===== config.mk =====
export PLATFORM = asap7
export DESIGN_NAME = phase_shift_gen
export DESIGN_NICKNAME = d
export VERILOG_FILES = /design/src/rtl/phase_shift_gen.sv
export SDC_FILE = /design/constraint.sdc
export NUM_CORES = 1
export LEC_CHECK = 0
export BUFFER_PORTS_ARGS = -buffer_cell BUFx4_ASAP7_75t_R
export CAP_MARGIN = 20
export CORE_MARGIN = 1
export CORE_UTILIZATION = 38
export CORNER = BC
export DETAILED_ROUTE_END_ITERATION = 10
export GPL_ROUTABILITY_DRIVEN = 0
export GPL_TIMING_DRIVEN = 1
export PLACE_DENSITY = 0.63
export REMOVE_ABC_BUFFERS = 1
export SLEW_MARGIN = 20
export SYNTH_ARGS = -nofsm -noshare
export SYNTH_HDL_FRONTEND = slang
export SYNTH_SLANG_ARGS = --single-unit

===== constraint.sdc =====
# times in ps, capacitances in fF
create_clock -name clk -period 320 [get_ports clk]
set_input_delay 48 -clock clk [delete_from_list [all_inputs] [get_ports clk]]
set_output_delay 48 -clock clk [all_outputs]
set_load 0.5 [all_outputs]

===== src/rtl/phase_shift_gen.sv =====
// Two equal-frequency square waves; shift_out trails ref_out by a run-time
// adjustable number of clk cycles, stepped by two debounced pushbuttons.
// The offset is only applied at the period wrap so neither output can glitch.
module phase_shift_gen #(
  parameter int HALF_PERIOD     = 60,
  parameter int STEP            = 1,
  parameter int DEBOUNCE_CYCLES = 120000,
  parameter int CNT_W           = 7
) (
  input  logic             clk,
  input  logic             rst,
  input  logic             inc_btn_n,
  input  logic             dec_btn_n,
  output logic             ref_out,
  output logic             shift_out,
  output logic [CNT_W-1:0] phase
);

  localparam int NUM_BTN = 2;   // bit 0 = inc, bit 1 = dec
  localparam int P       = 2 * HALF_PERIOD;
  localparam int LOCK_W  = $clog2(DEBOUNCE_CYCLES + 1);

  // One extra bit so cnt + P never overflows before the wrap correction.
  localparam logic [CNT_W:0]       P_X       = (CNT_W+1)'(P);
  localparam logic [CNT_W:0]       STEP_X    = (CNT_W+1)'(STEP);
  localparam logic [CNT_W:0]       HALF_X    = (CNT_W+1)'(HALF_PERIOD);
  localparam logic [CNT_W-1:0]     LAST      = CNT_W'(P - 1);
  localparam logic [LOCK_W-1:0]    LOCK_LOAD = LOCK_W'(DEBOUNCE_CYCLES);

  logic [CNT_W-1:0] cnt;
  logic [CNT_W-1:0] phase_next;

  logic [NUM_BTN-1:0] btn_raw;
  logic [NUM_BTN-1:0] sync1, sync2, hist;
  logic [NUM_BTN-1:0] accept;
  logic [NUM_BTN-1:0][LOCK_W-1:0] lock;

  logic [CNT_W:0] cnt_x, ph_x, pn_x;
  logic [CNT_W:0] pos;
  logic [CNT_W:0] pn_inc, pn_dec;

  assign btn_raw = {dec_btn_n, inc_btn_n};
  assign cnt_x   = {1'b0, cnt};
  assign ph_x    = {1'b0, phase};
  assign pn_x    = {1'b0, phase_next};

  // Falling edge on the synchronized pin, gated by that button's lockout.
  always_comb begin
    accept = '0;
    for (int i = 0; i < NUM_BTN; i++)
      accept[i] = hist[i] & ~sync2[i] & (lock[i] == '0);
  end

  // Position within the shifted period: (cnt - phase) mod P, unsigned.
  always_comb begin
    pos = '0;
    if (cnt_x >= ph_x) pos = cnt_x - ph_x;
    else               pos = cnt_x + P_X - ph_x;
  end

  // Next pending offset for a single step up or down, wrapped explicitly.
  always_comb begin
    pn_inc = '0;
    pn_dec = '0;
    if (pn_x >= P_X - STEP_X) pn_inc = pn_x - (P_X - STEP_X);
    else                      pn_inc = pn_x + STEP_X;
    if (pn_x >= STEP_X)       pn_dec = pn_x - STEP_X;
    else                      pn_dec = pn_x + (P_X - STEP_X);
  end

  // Button synchronizers, edge history and per-button lockout counters.
  always_ff @(posedge clk) begin
    if (rst) begin
      sync1 <= '1;
      sync2 <= '1;
      hist  <= '1;
      lock  <= '0;
    end else begin
      sync1 <= btn_raw;
      sync2 <= sync1;
      hist  <= sync2;
      for (int i = 0; i < NUM_BTN; i++) begin
        if (accept[i])          lock[i] <= LOCK_LOAD;
        else if (lock[i] != '0) lock[i] <= lock[i] - 1'b1;
      end
    end
  end

  // Period counter, both waves, pending offset and wrap-aligned apply.
  always_ff @(posedge clk) begin
    if (rst) begin
      cnt        <= '0;
      phase      <= '0;
      phase_next <= '0;
      ref_out    <= 1'b0;
      shift_out  <= 1'b0;
    end else begin
      cnt       <= (cnt == LAST) ? '0 : cnt + 1'b1;
      ref_out   <= (cnt_x < HALF_X);
      shift_out <= (pos < HALF_X);
      // Simultaneous inc and dec cancel; both lockouts still load above.
      if (accept[0] && !accept[1])      phase_next <= pn_inc[CNT_W-1:0];
      else if (accept[1] && !accept[0]) phase_next <= pn_dec[CNT_W-1:0];
      if (cnt == LAST) phase <= phase_next;
    end
  end

endmodule


Yosys cells after proc, flatten, opt, wreduce, memory -nomap -nowiden
Cells that the tools add are included.
{"block": "op_classes", "n_lt_le_gt_ge": 5, "n_reduce_logical": 14, "n_mux": 9, "bitwise": 6, "n_addsub": 10, "eq_ne": 1}
{"cell": "$mux W17", "count": 4}
{"cell": "$logic_not A17 Y1", "count": 2}
{"cell": "$reduce_bool A17 Y1", "count": 2}
{"cell": "$sub A17 B1 Y17 const B", "count": 2}
{"cell": "$mux W7", "count": 4}
{"cell": "$add A7 B1 Y7 const B", "count": 2}
{"cell": "$add A7 B7 Y8 const B", "count": 1}
{"cell": "$lt A8 B6 Y1 const B", "count": 1}
{"cell": "$mux W8", "count": 1}
{"cell": "$sub A7 B7 Y8", "count": 1}
{"cell": "$sub A8 B7 Y8", "count": 1}
{"cell": "$add A7 B7 Y7 const B", "count": 1}
{"cell": "$eq A7 B7 Y1 const B", "count": 1}
{"cell": "$ge A7 B1 Y1 const B", "count": 1}
{"cell": "$ge A7 B7 Y1", "count": 1}
{"cell": "$ge A7 B7 Y1 const B", "count": 1}
{"cell": "$lt A7 B6 Y1 const B", "count": 1}
{"cell": "$sub A7 B1 Y7 const B", "count": 1}
{"cell": "$sub A7 B7 Y7 const B", "count": 1}
{"cell": "$reduce_bool A2 Y1", "count": 3}
{"cell": "$reduce_or A2 Y1", "count": 3}
{"cell": "$and A1 B1 Y1", "count": 4}
{"cell": "$logic_and A1 B1 Y1", "count": 2}
{"cell": "$logic_not A1 Y1", "count": 2}
{"cell": "$not A1 Y1", "count": 2}
{"block": "totals", "inputBits": 4, "elab_cells": 57, "register_bits": 63, "output_inout_bits": 9}

Depth between registers and ports, before layout
Gate-level depths: netlist of run 1.
{"block": "logic_depth", "ltp_word": 7, "depth_mapped": 9, "mapped_depth_nobuf": 9}

Worst setup path after synthesis of run 1
OpenSTA, ideal clock, no wires.
{"block": "synth_path", "path_type": "register -> register", "start": "reg cnt[1]", "end": "reg shift_out", "arrival_ps": 257.4, "stages_incl_launch_ff": 10, "t_required_ps": 310.8, "setup_slack_ps": 53.4, "path_buffers": 0, "setup_ps": 9.2, "synth_period_minus_slack_ps": 266.6, "cell_sequence": "DFFHQNx1 INVx1 NAND2x1 FAx1 OA211x2 OR4x1 AND4x1 XOR2x2 OR5x1 AO32x1"}
{"block": "synth_between", "elab_chain_cells": 4, "word_cells_on_any_way": 6, "cone_classes": "add/sub (3); order compare (2); mux (1)"}
{"item": "from (decl)", "line_no": "30", "text": "logic [CNT_W-1:0] cnt;"}
{"item": "from (signal assigned)", "line_no": "98", "text": "cnt <= (cnt == LAST) ? '0 : cnt + 1'b1;"}
{"item": "$add A7 B7 Y8", "line_no": "58", "text": "else pos = cnt_x + P_X - ph_x;"}
{"item": "$sub A8 B7 Y8", "line_no": "58"}
{"item": "$mux W8 (*)", "line_no": "57", "text": "if (cnt_x >= ph_x) pos = cnt_x - ph_x;"}
{"item": "$lt A8 B6 Y1 (*)", "line_no": "100", "text": "shift_out <= (pos < HALF_X);"}
{"item": "to (signal assigned)", "line_no": "100"}
{"item": "to (decl)", "line_no": "15", "text": "output logic shift_out,"}
Mark *: on every way between the ends. The rest lies on a longest branch, timed or not.
A chain may end at the register's enable or synchronous reset.

Worst setup path after layout of run 1
Ends and elaborated chain as after synthesis.

==> summary.json, run 1 <==
{
  "status": {
    "outcome": "finished clean"
  },
  "cts": {
    "clock_tree.htree_level_count": 3,
    "cts_tree": "done",
    "cts.root.buffer_cell": "BUFx4",
    "cts.hold.buffers_added": 0,
    "post_cts_clock_slew_at_the_launch_and_capture_registers_of_the_worst_setup_and_hold_paths_ps": 16,
    "clk_path_buf_depth": 2,
    "insertion_delay_ps": 46,
    "post-cts-setup-buffer-count": 0,
    "clock_sink_count": 63,
    "cts_repair_resize_count": 0,
    "cts_buffers": 9
  },
  "logic_synthesis": {
    "ys_ff_latch": 63,
    "ys_types": 35,
    "synthesis.area_um2": 50.99,
    "synth.yosys.seq_area_share_pct": 36.03,
    "post_synth_inst_count": 386,
    "async_set_or_reset_register_ratio_after_synthesis_pct": 0,
    "synthFlopType": "DFFHQNx1",
    "yosys_synthesis_warning_count": 1,
    "post_synth.cell_area_avg_um2": 0.1321
  },
  "layout": {
    "postLayoutCoreUtil_pct": 42.31,
    "finalNonFillerCells": 485,
    "design_area_um2": 55.45,
    "drive_gt1_share_pct": 37.91,
    "mostFrequentLayoutCell": "DFFHQNx1",
    "antenna_cells_inserted": 0,
    "num-nets-final": 402,
    "most_frequent_cells_in_the_layout": "DFFHQNx1 (63), INVx1 (38), AND2x2 (34)",
    "area_delta_synth_final_pct": 8.751
  },
  "worst_setup_path": {
    "critPathTopFamily": "simple AND/OR/NAND/NOR gates",
    "timing.critical_path.cells": "INVx1 -> NAND2x1 -> FAx1 -> OA211x2 -> OR4x1 -> AND4x1 -> XOR2x2 -> OR5x1 -> AO32x1",
    "slowest_cell_on_the_critical_path": "DFFHQNx1",
    "critical_path.n_buffers_inverters": 1,
    "slowest_stage_delay_on_critical_path_ps": 50,
    "worstPathArrival_ps": 319,
    "worst-r2r-setup-slack_ps": 46,
    "worst-r2r-cell-count": 9,
    "critical_path.startpoint_type": "flop",
    "category_of_the_critical_setup_timing_path": "flop to flop",
    "worst_r2r_endpoint": "shift_out$_SDFF_PP0_",
    "worstPathRequired_ps": 365,
    "cp_max_fo": 5,
    "worstReg2RegStart": "cnt[1]$_SDFF_PP0_",
    "endpoint_kind": "flop"
  },
  "drt": {
    "wl_per_cell_um": 1.518,
    "m4_wire_length_um": 40,
    "drc_errors": 0,
    "first_iter_violations": 38,
    "postRouteAntennaNets": 0,
    "m2Wirelength_um": 319,
    "detailroute.wirelength.m3_um": 357,
    "post_route_wl_um": 736,
    "drt-vias-per-instance": 6.489,
    "drt_pass1_iterations": 3,
    "num_vias": 3147
  },
  "placed_design": {
    "preCtsSetupSlack_ps": 40.93,
    "portBuffers": 12,
    "placed_cell_area_um2": 53.57,
    "dp_hpwl_um": 553.7,
    "placedCellCount": 469
  },
  "grt": {
    "busiest_layer": "M2",
    "grt_first_pass_wirelength_mm": 1.297,
    "grt_util_m4_pct": 1.758,
    "grt_start_max_net_pins": 29,
    "gr-usage-all-layers_pct": 5.465,
    "m3_usage_pct": 10.53,
    "grt.m2_usage_pct": 12.15,
    "first_global_vias": 2998,
    "grt_overflow": 0
  },
  "sta": {
    "timing.max_slew.rel_slack_pct": 55.10,
    "hold_viol": 0,
    "worst_slew_pin_slew_ps": 143.7,
    "layout_worst_path_cycle_share_pct": 85.69,
    "fin_crit_ps": 274.2,
    "setup_slack_ps": 45.80,
    "rsz_0062_raised_after_global_routing": "no",
    "fmax_ghz": 3.647,
    "worst_case_hold_slack_ps": 20.06,
    "fin_max_slew_vios": 0,
    "setup-violations-final": 0,
    "final.setup.tns_ps": 0,
    "timing.clock.skew_ps": 2.766
  },
  "die": {
    "die_outline_area_um2": 184.5,
    "initial_utilization_pct": 38.91,
    "die_h_um": 13.58,
    "std_cell_rows": 42,
    "ioPinCount": 13,
    "core_area_um2": 131.0,
    "dieWidth_um": 13.58
  },
  "hold_path": {
    "worstHoldPathType": "input pin to flop",
    "min_path_cells": 2,
    "hold_path_end": "lock[32]$_SDFFE_PP0P_",
    "hold_path.startpoint": "rst"
  },
  "power": {
    "cellLeakagePower_nw": 37.76,
    "totalPowerFinal_mw": 1.185,
    "power-per-cell-area_mw_per_mm2": 21380,
    "max-vdd-ir-drop_uv": 5920
  },
  "flow_run": {
    "drv.max_cap_violation_count": 0
  }
}
routing by layer:
metal | part of all wire, % | vias to the layer above
M1 | - | 1315
M4 | 5.4 | 15
M2 | 43 | 1723
M5 | 2.4 | 0
M7 | 0 | -
M6 | 0 | 0
M3 | 49 | 94
report_power, final:
part	internal (mW)	total (mW)	leakage, nW	switching (mW)
combinational	0.268	0.477	26.2	0.209
clock	0.137	0.244	1.49	0.108
sequential	0.396	0.464	10.1	0.0681
worst register-to-register path: cells and delay by family, from the launching register on:
kind                       cells  stage delay (ps)
xor gates and xnor gates       1               18
adders and majority gates      1               44
and+or+nand+nor                4               88
DFF                            1               50
AOI/OAI and AO/OA              2               61
buffers and inverters          1               14
cells in the mapped netlist (7+ instances only):
cell       n  area, um2
NOR2x1    21      1.837
BUFx2     11     0.8019
OA21x2    24      2.449
AND3x1    25      2.187
DFFHQNx1  63      18.37
OR2x2      7     0.6124
INVx1     38      1.662
OA211x2   20      2.333
OR3x1     11     0.9623
AOI21x1   11      1.283
AND2x2    34      2.974
OR4x1      7     0.7144
AND4x1    10      1.021
XOR2x2     7      1.123
AO21x1     8     0.6998
XNOR2x2   21      3.368
NAND2x1   31      2.712
sequential cells by signal, summed over array words and instances, names as in the netlist:
name	flops
lock	34
cnt	7
phase	7
phase_next	7
hist	2
sync1	2
sync2	2
ref_out	1
shift_out	1
kinds of logic after synthesis:
family | after synthesis | synth area share, %
DFF | 63 | 36.03
adders and majority gates | 3 | 1.058
buffers and inverters | 52 | 5.576
and+or+nand+nor | 161 | 30.57
AOI/OAI and AO/OA | 74 | 16.24
xor gates and xnor gates | 33 | 10.52
worst max path at each step:
stage	slack, ps	end	cells past startpoint	start
6_report	46	shift_out$_SDFF_PP0_	9	cnt[1]$_SDFF_PP0_
2_1_floorplan	53	shift_out$_SDFF_PP0_	9	cnt[1]$_SDFF_PP0_
3_5_place_dp	41	shift_out$_SDFF_PP0_	9	cnt[1]$_SDFF_PP0_
5_1_grt	34	shift_out$_SDFF_PP0_	9	cnt[1]$_SDFF_PP0_
4_1_cts	47	shift_out$_SDFF_PP0_	9	cnt[1]$_SDFF_PP0_
3_3_place_gp	47	shift_out$_SDFF_PP0_	9	cnt[1]$_SDFF_PP0_
area by class of cell:
type	instances	area, um2
clock buffer	15	1.808
multi-input combinational	271	29.77
clock inverter	1	0.07290
tap	84	2.449
timing repair buffer	13	1.312
fill	647	75.60
sequential	63	18.37
inverter	38	1.662
No activity file was read; power rests on OpenSTA's default activity.
==> inputs of run 2 (changes only) <==
- ABC_AREA: not set -> 0
- BUFFER_PORTS_ARGS: -buffer_cell BUFx4_ASAP7_75t_R -> -buffer_cell BUFx3_ASAP7_75t_R
- clock period: 320 -> 340 ps (I/O delays scaled with it)
==> summary.json, run 2 (synthesized netlist as in run 1, its figures left out) <==
{
  "status": {
    "outcome": "finished clean"
  },
  "layout": {
    "largest_reg_flops": {"value": 34, "change": "unchanged"},
    "drive_gt1_share": {"value": 37.91, "unit": "%", "change": "unchanged"},
    "n_fill_cell": {"value": 628, "change": "-2.9%"},
    "most_frequent_cells_in_the_layout": "DFFHQNx1 (63), INVx1 (38), AND2x2 (34)",
    "num-nets-final": {"value": 402, "change": "unchanged"},
    "mostFrequentLayoutCell": "DFFHQNx1",
    "antenna_cells_inserted": {"value": 0, "change": "unchanged"},
    "registers.top_by_ff_count": "lock",
    "area_delta_synth_final_pct": 8.894
  },
  "cts": {
    "clock_sink_count": {"value": 63, "change": "unchanged"},
    "post_cts_clock_slew_at_the_launch_and_capture_registers_of_the_worst_setup_and_hold_paths": {"value": 16, "unit": "ps", "change": "about the same"},
    "cts_tree": "done",
    "clk_path_buf_depth": {"value": 2, "change": "unchanged"},
    "cts_repair_resize_count": {"value": 0, "change": "unchanged"},
    "cts_buffers": {"value": 9, "change": "unchanged"},
    "cts.root.buffer_cell": "BUFx4",
    "cts.hold.buffers_added": {"value": 0, "change": "unchanged"},
    "clock_tree.htree_level_count": {"value": 3, "change": "unchanged"},
    "post-cts-setup-buffer-count": {"value": 0, "change": "unchanged"},
    "insertion_delay": {"value": 46, "unit": "ps", "change": "about the same"}
  },
  "worst_setup_path": {
    "worst_setup_path_end": "shift_out$_SDFF_PP0_",
    "critical_path_cell_count": {"value": 9, "change": "unchanged"},
    "critical_path.startpoint_type": "flop",
    "category_of_the_critical_setup_timing_path": "flop to flop",
    "endpoint_kind": "flop",
    "worstPathRequired": {"value": 385, "unit": "ps", "change": "+20 ps"},
    "slowest_cell_on_the_critical_path": "DFFHQNx1",
    "worst_r2r_endpoint": "shift_out$_SDFF_PP0_",
    "slowest_stage_delay_on_critical_path": {"value": 50, "unit": "ps", "change": "about the same"},
    "cp_max_fo": {"value": 5, "change": "unchanged"},
    "worst-r2r-setup-slack": {"value": 65, "unit": "ps", "change": "+20 ps"},
    "crit_start": "cnt[1]$_SDFF_PP0_",
    "worst-r2r-cell-count": {"value": 9, "change": "unchanged"},
    "worstReg2RegStart": "cnt[1]$_SDFF_PP0_",
    "worstPathArrival": {"value": 319, "unit": "ps", "change": "about the same"},
    "timing.critical_path.cells": "INVx1 -> NAND2x1 -> FAx1 -> OA211x2 -> OR4x1 -> AND4x1 -> XOR2x2 -> OR5x1 -> AO32x1",
    "critical_path.n_buffers_inverters": {"value": 1, "change": "unchanged"},
    "critPathTopFamily": "simple AND/OR/NAND/NOR gates"
  },
  "sta": {
    "rsz_0062_raised_after_global_routing": "no",
    "final.setup.tns": {"value": 0, "unit": "ps", "change": "unchanged"},
    "layout_worst_path_cycle_share": {"value": 80.76, "unit": "%", "change": "-4.9 points"},
    "fmax": {"value": 3.642, "unit": "GHz", "change": "-0.14%"},
    "timing.clock.skew": {"value": 2.952, "unit": "ps", "change": "+0.1852 ps"},
    "timing.max_slew.rel_slack": {"value": 67.61, "unit": "%", "change": "+13 points"},
    "setup-violations-final": {"value": 0, "change": "unchanged"},
    "worst_case_hold_slack": {"value": 17.08, "unit": "ps", "change": "-2.982 ps"},
    "fin_crit": {"value": 274.6, "unit": "ps", "change": "+0.3798 ps"},
    "fin_max_slew_vios": {"value": 0, "change": "unchanged"},
    "hold_viol": {"value": 0, "change": "unchanged"},
    "worst_slew_pin_slew": {"value": 103.6, "unit": "ps", "change": "-40.04 ps"}
  },
  "grt": {
    "grt_overflow": {"value": 0, "change": "unchanged"},
    "grt_first_pass_wirelength": {"value": 1.261, "unit": "mm", "change": "-2.8%"},
    "gr-usage-all-layers": {"value": 5.274, "unit": "%", "change": "-0.19 points"},
    "grt_start_max_net_pins": {"value": 22, "change": "-24%"},
    "first_global_vias": {"value": 2921, "change": "-2.6%"}
  },
  "hold_path": {
    "worstHoldPathType": "input pin to flop"
  },
  "die": {
    "dieWidth": {"value": 13.58, "unit": "um", "change": "unchanged"},
    "initial_utilization": {"value": 38.91, "unit": "%", "change": "unchanged"},
    "std_cell_rows": {"value": 42, "change": "unchanged"},
    "core_area": {"value": 131.0, "unit": "um2", "change": "unchanged"},
    "ioPinCount": {"value": 13, "change": "unchanged"},
    "die_h": {"value": 13.58, "unit": "um", "change": "unchanged"},
    "die_outline_area": {"value": 184.5, "unit": "um2", "change": "unchanged"}
  },
  "drt": {
    "drc_errors": {"value": 0, "change": "unchanged"},
    "first_iter_violations": {"value": 46, "change": "+21%"},
    "detailroute.wirelength.m3": {"value": 347, "unit": "um", "change": "-2.8%"},
    "wl_per_cell": {"value": 1.493, "unit": "um", "change": "-1.6%"},
    "m4_wire_length": {"value": 31, "unit": "um", "change": "-23%"},
    "num_vias": {"value": 3049, "change": "-3.1%"},
    "post_route_wl": {"value": 724, "unit": "um", "change": "-1.6%"},
    "drt-vias-per-instance": {"value": 6.287, "change": "-3.1%"},
    "drt_pass1_iterations": {"value": 4, "change": "+1"},
    "m2Wirelength": {"value": 327, "unit": "um", "change": "+2.5%"},
    "postRouteAntennaNets": {"value": 0, "change": "unchanged"}
  },
  "power": {
    "power-per-cell-area": {"value": 20520, "unit": "mW/mm2", "change": "-4.0%"},
    "cellLeakagePower": {"value": 37.94, "unit": "nW", "change": "+0.49%"},
    "max-vdd-ir-drop": {"value": 7446, "unit": "uV", "change": "+26%"}
  },
  "placed_design": {
    "portBuffers": {"value": 12, "change": "unchanged"},
    "dp_hpwl": {"value": 534.7, "unit": "um", "change": "-3.4%"}
  },
  "flow_run": {
    "drv.max_cap_violation_count": {"value": 0, "change": "unchanged"}
  }
}
[run 2: changes by cell type in the layout (fill, tap and decap cells not counted)]
cell,change
BUFx3,+12
BUFx4,-12
BUFx12,-1
BUFx24,+1
BUFx4f,+1
INVx3,-1
[run 2: worst min path at each step]
stage,startpoint,depth (start not counted),slack [ps],endpoint
after floorplan,sync1[0]$_SDFF_PP1_,1,30,sync2[0]$_SDFF_PP1_
after global placement,sync1[1]$_SDFF_PP1_,1,30,sync2[1]$_SDFF_PP1_
after detailed placement,sync1[1]$_SDFF_PP1_,1,31,sync2[1]$_SDFF_PP1_
after CTS,dec_btn_n,2,15,sync1[1]$_SDFF_PP1_
after global routing,dec_btn_n,2,14,sync1[1]$_SDFF_PP1_
final,dec_btn_n,2,17,sync1[1]$_SDFF_PP1_
[run 2: worst register-to-register path: cells and delay by family (launching register included)]
kind / cells / stage delay [ps]
adder cells (fa/ha/maj): 1 / 43
buffers and inverters: 1 / 14
XOR/XNOR: 1 / 18
flip-flops: 1 / 50
AND/OR/NAND/NOR: 4 / 88
AO/OA/AOI/OAI: 2 / 60
[run 2: routing by layer]
metal,vias up,share of wire (%),GRT usage [%]
M7,-,0,0
M6,0,0,0
M5,0,2.3,2.274
M4,17,4.3,1.604
M3,62,48,10.08
M2,1654,45,11.89
M1,1316,-,-
[run 2: area by class of cell]
| cell class | count | area [um2] | area share, % |
|---|---|---|---|
| multi-input cells | 271 | 29.77 | 53.62 |
| flip-flops and latches | 63 | 18.37 | 33.09 |
| well taps | 84 | 2.449 | 4.412 |
| clock buffers | 16 | 2.129 | 3.834 |
| inverters | 38 | 1.662 | 2.994 |
| repair buffers | 13 | 1.137 | 2.048 |
[run 2: metrics by stage]
stage / setup slack [ps] / power, mW / cells / area (um2) / utilization (%)
after floorplan: 73.37 / 0.8602 / 372 / 49.81 / -
after global placement: 66.68 / 0.8902 / 469 / 53.39 / 40.74
after detailed placement: 62.75 / 0.8938 / 469 / 53.39 / 40.74
after CTS: 66.29 / 1.146 / 485 / 55.52 / 42.37
after global routing: 54.53 / 1.179 / 485 / 55.52 / 42.37
final: 65.42 / 1.139 / 485 / 55.52 / 42.37
[run 2: report_power, final]
group / internal, mW / total (mW) / leakage (nW) / switching (mW)
Clock: 0.153 / 0.256 / 1.76 / 0.102
Combinational: 0.252 / 0.447 / 26.1 / 0.195
Sequential: 0.373 / 0.437 / 10.1 / 0.0640
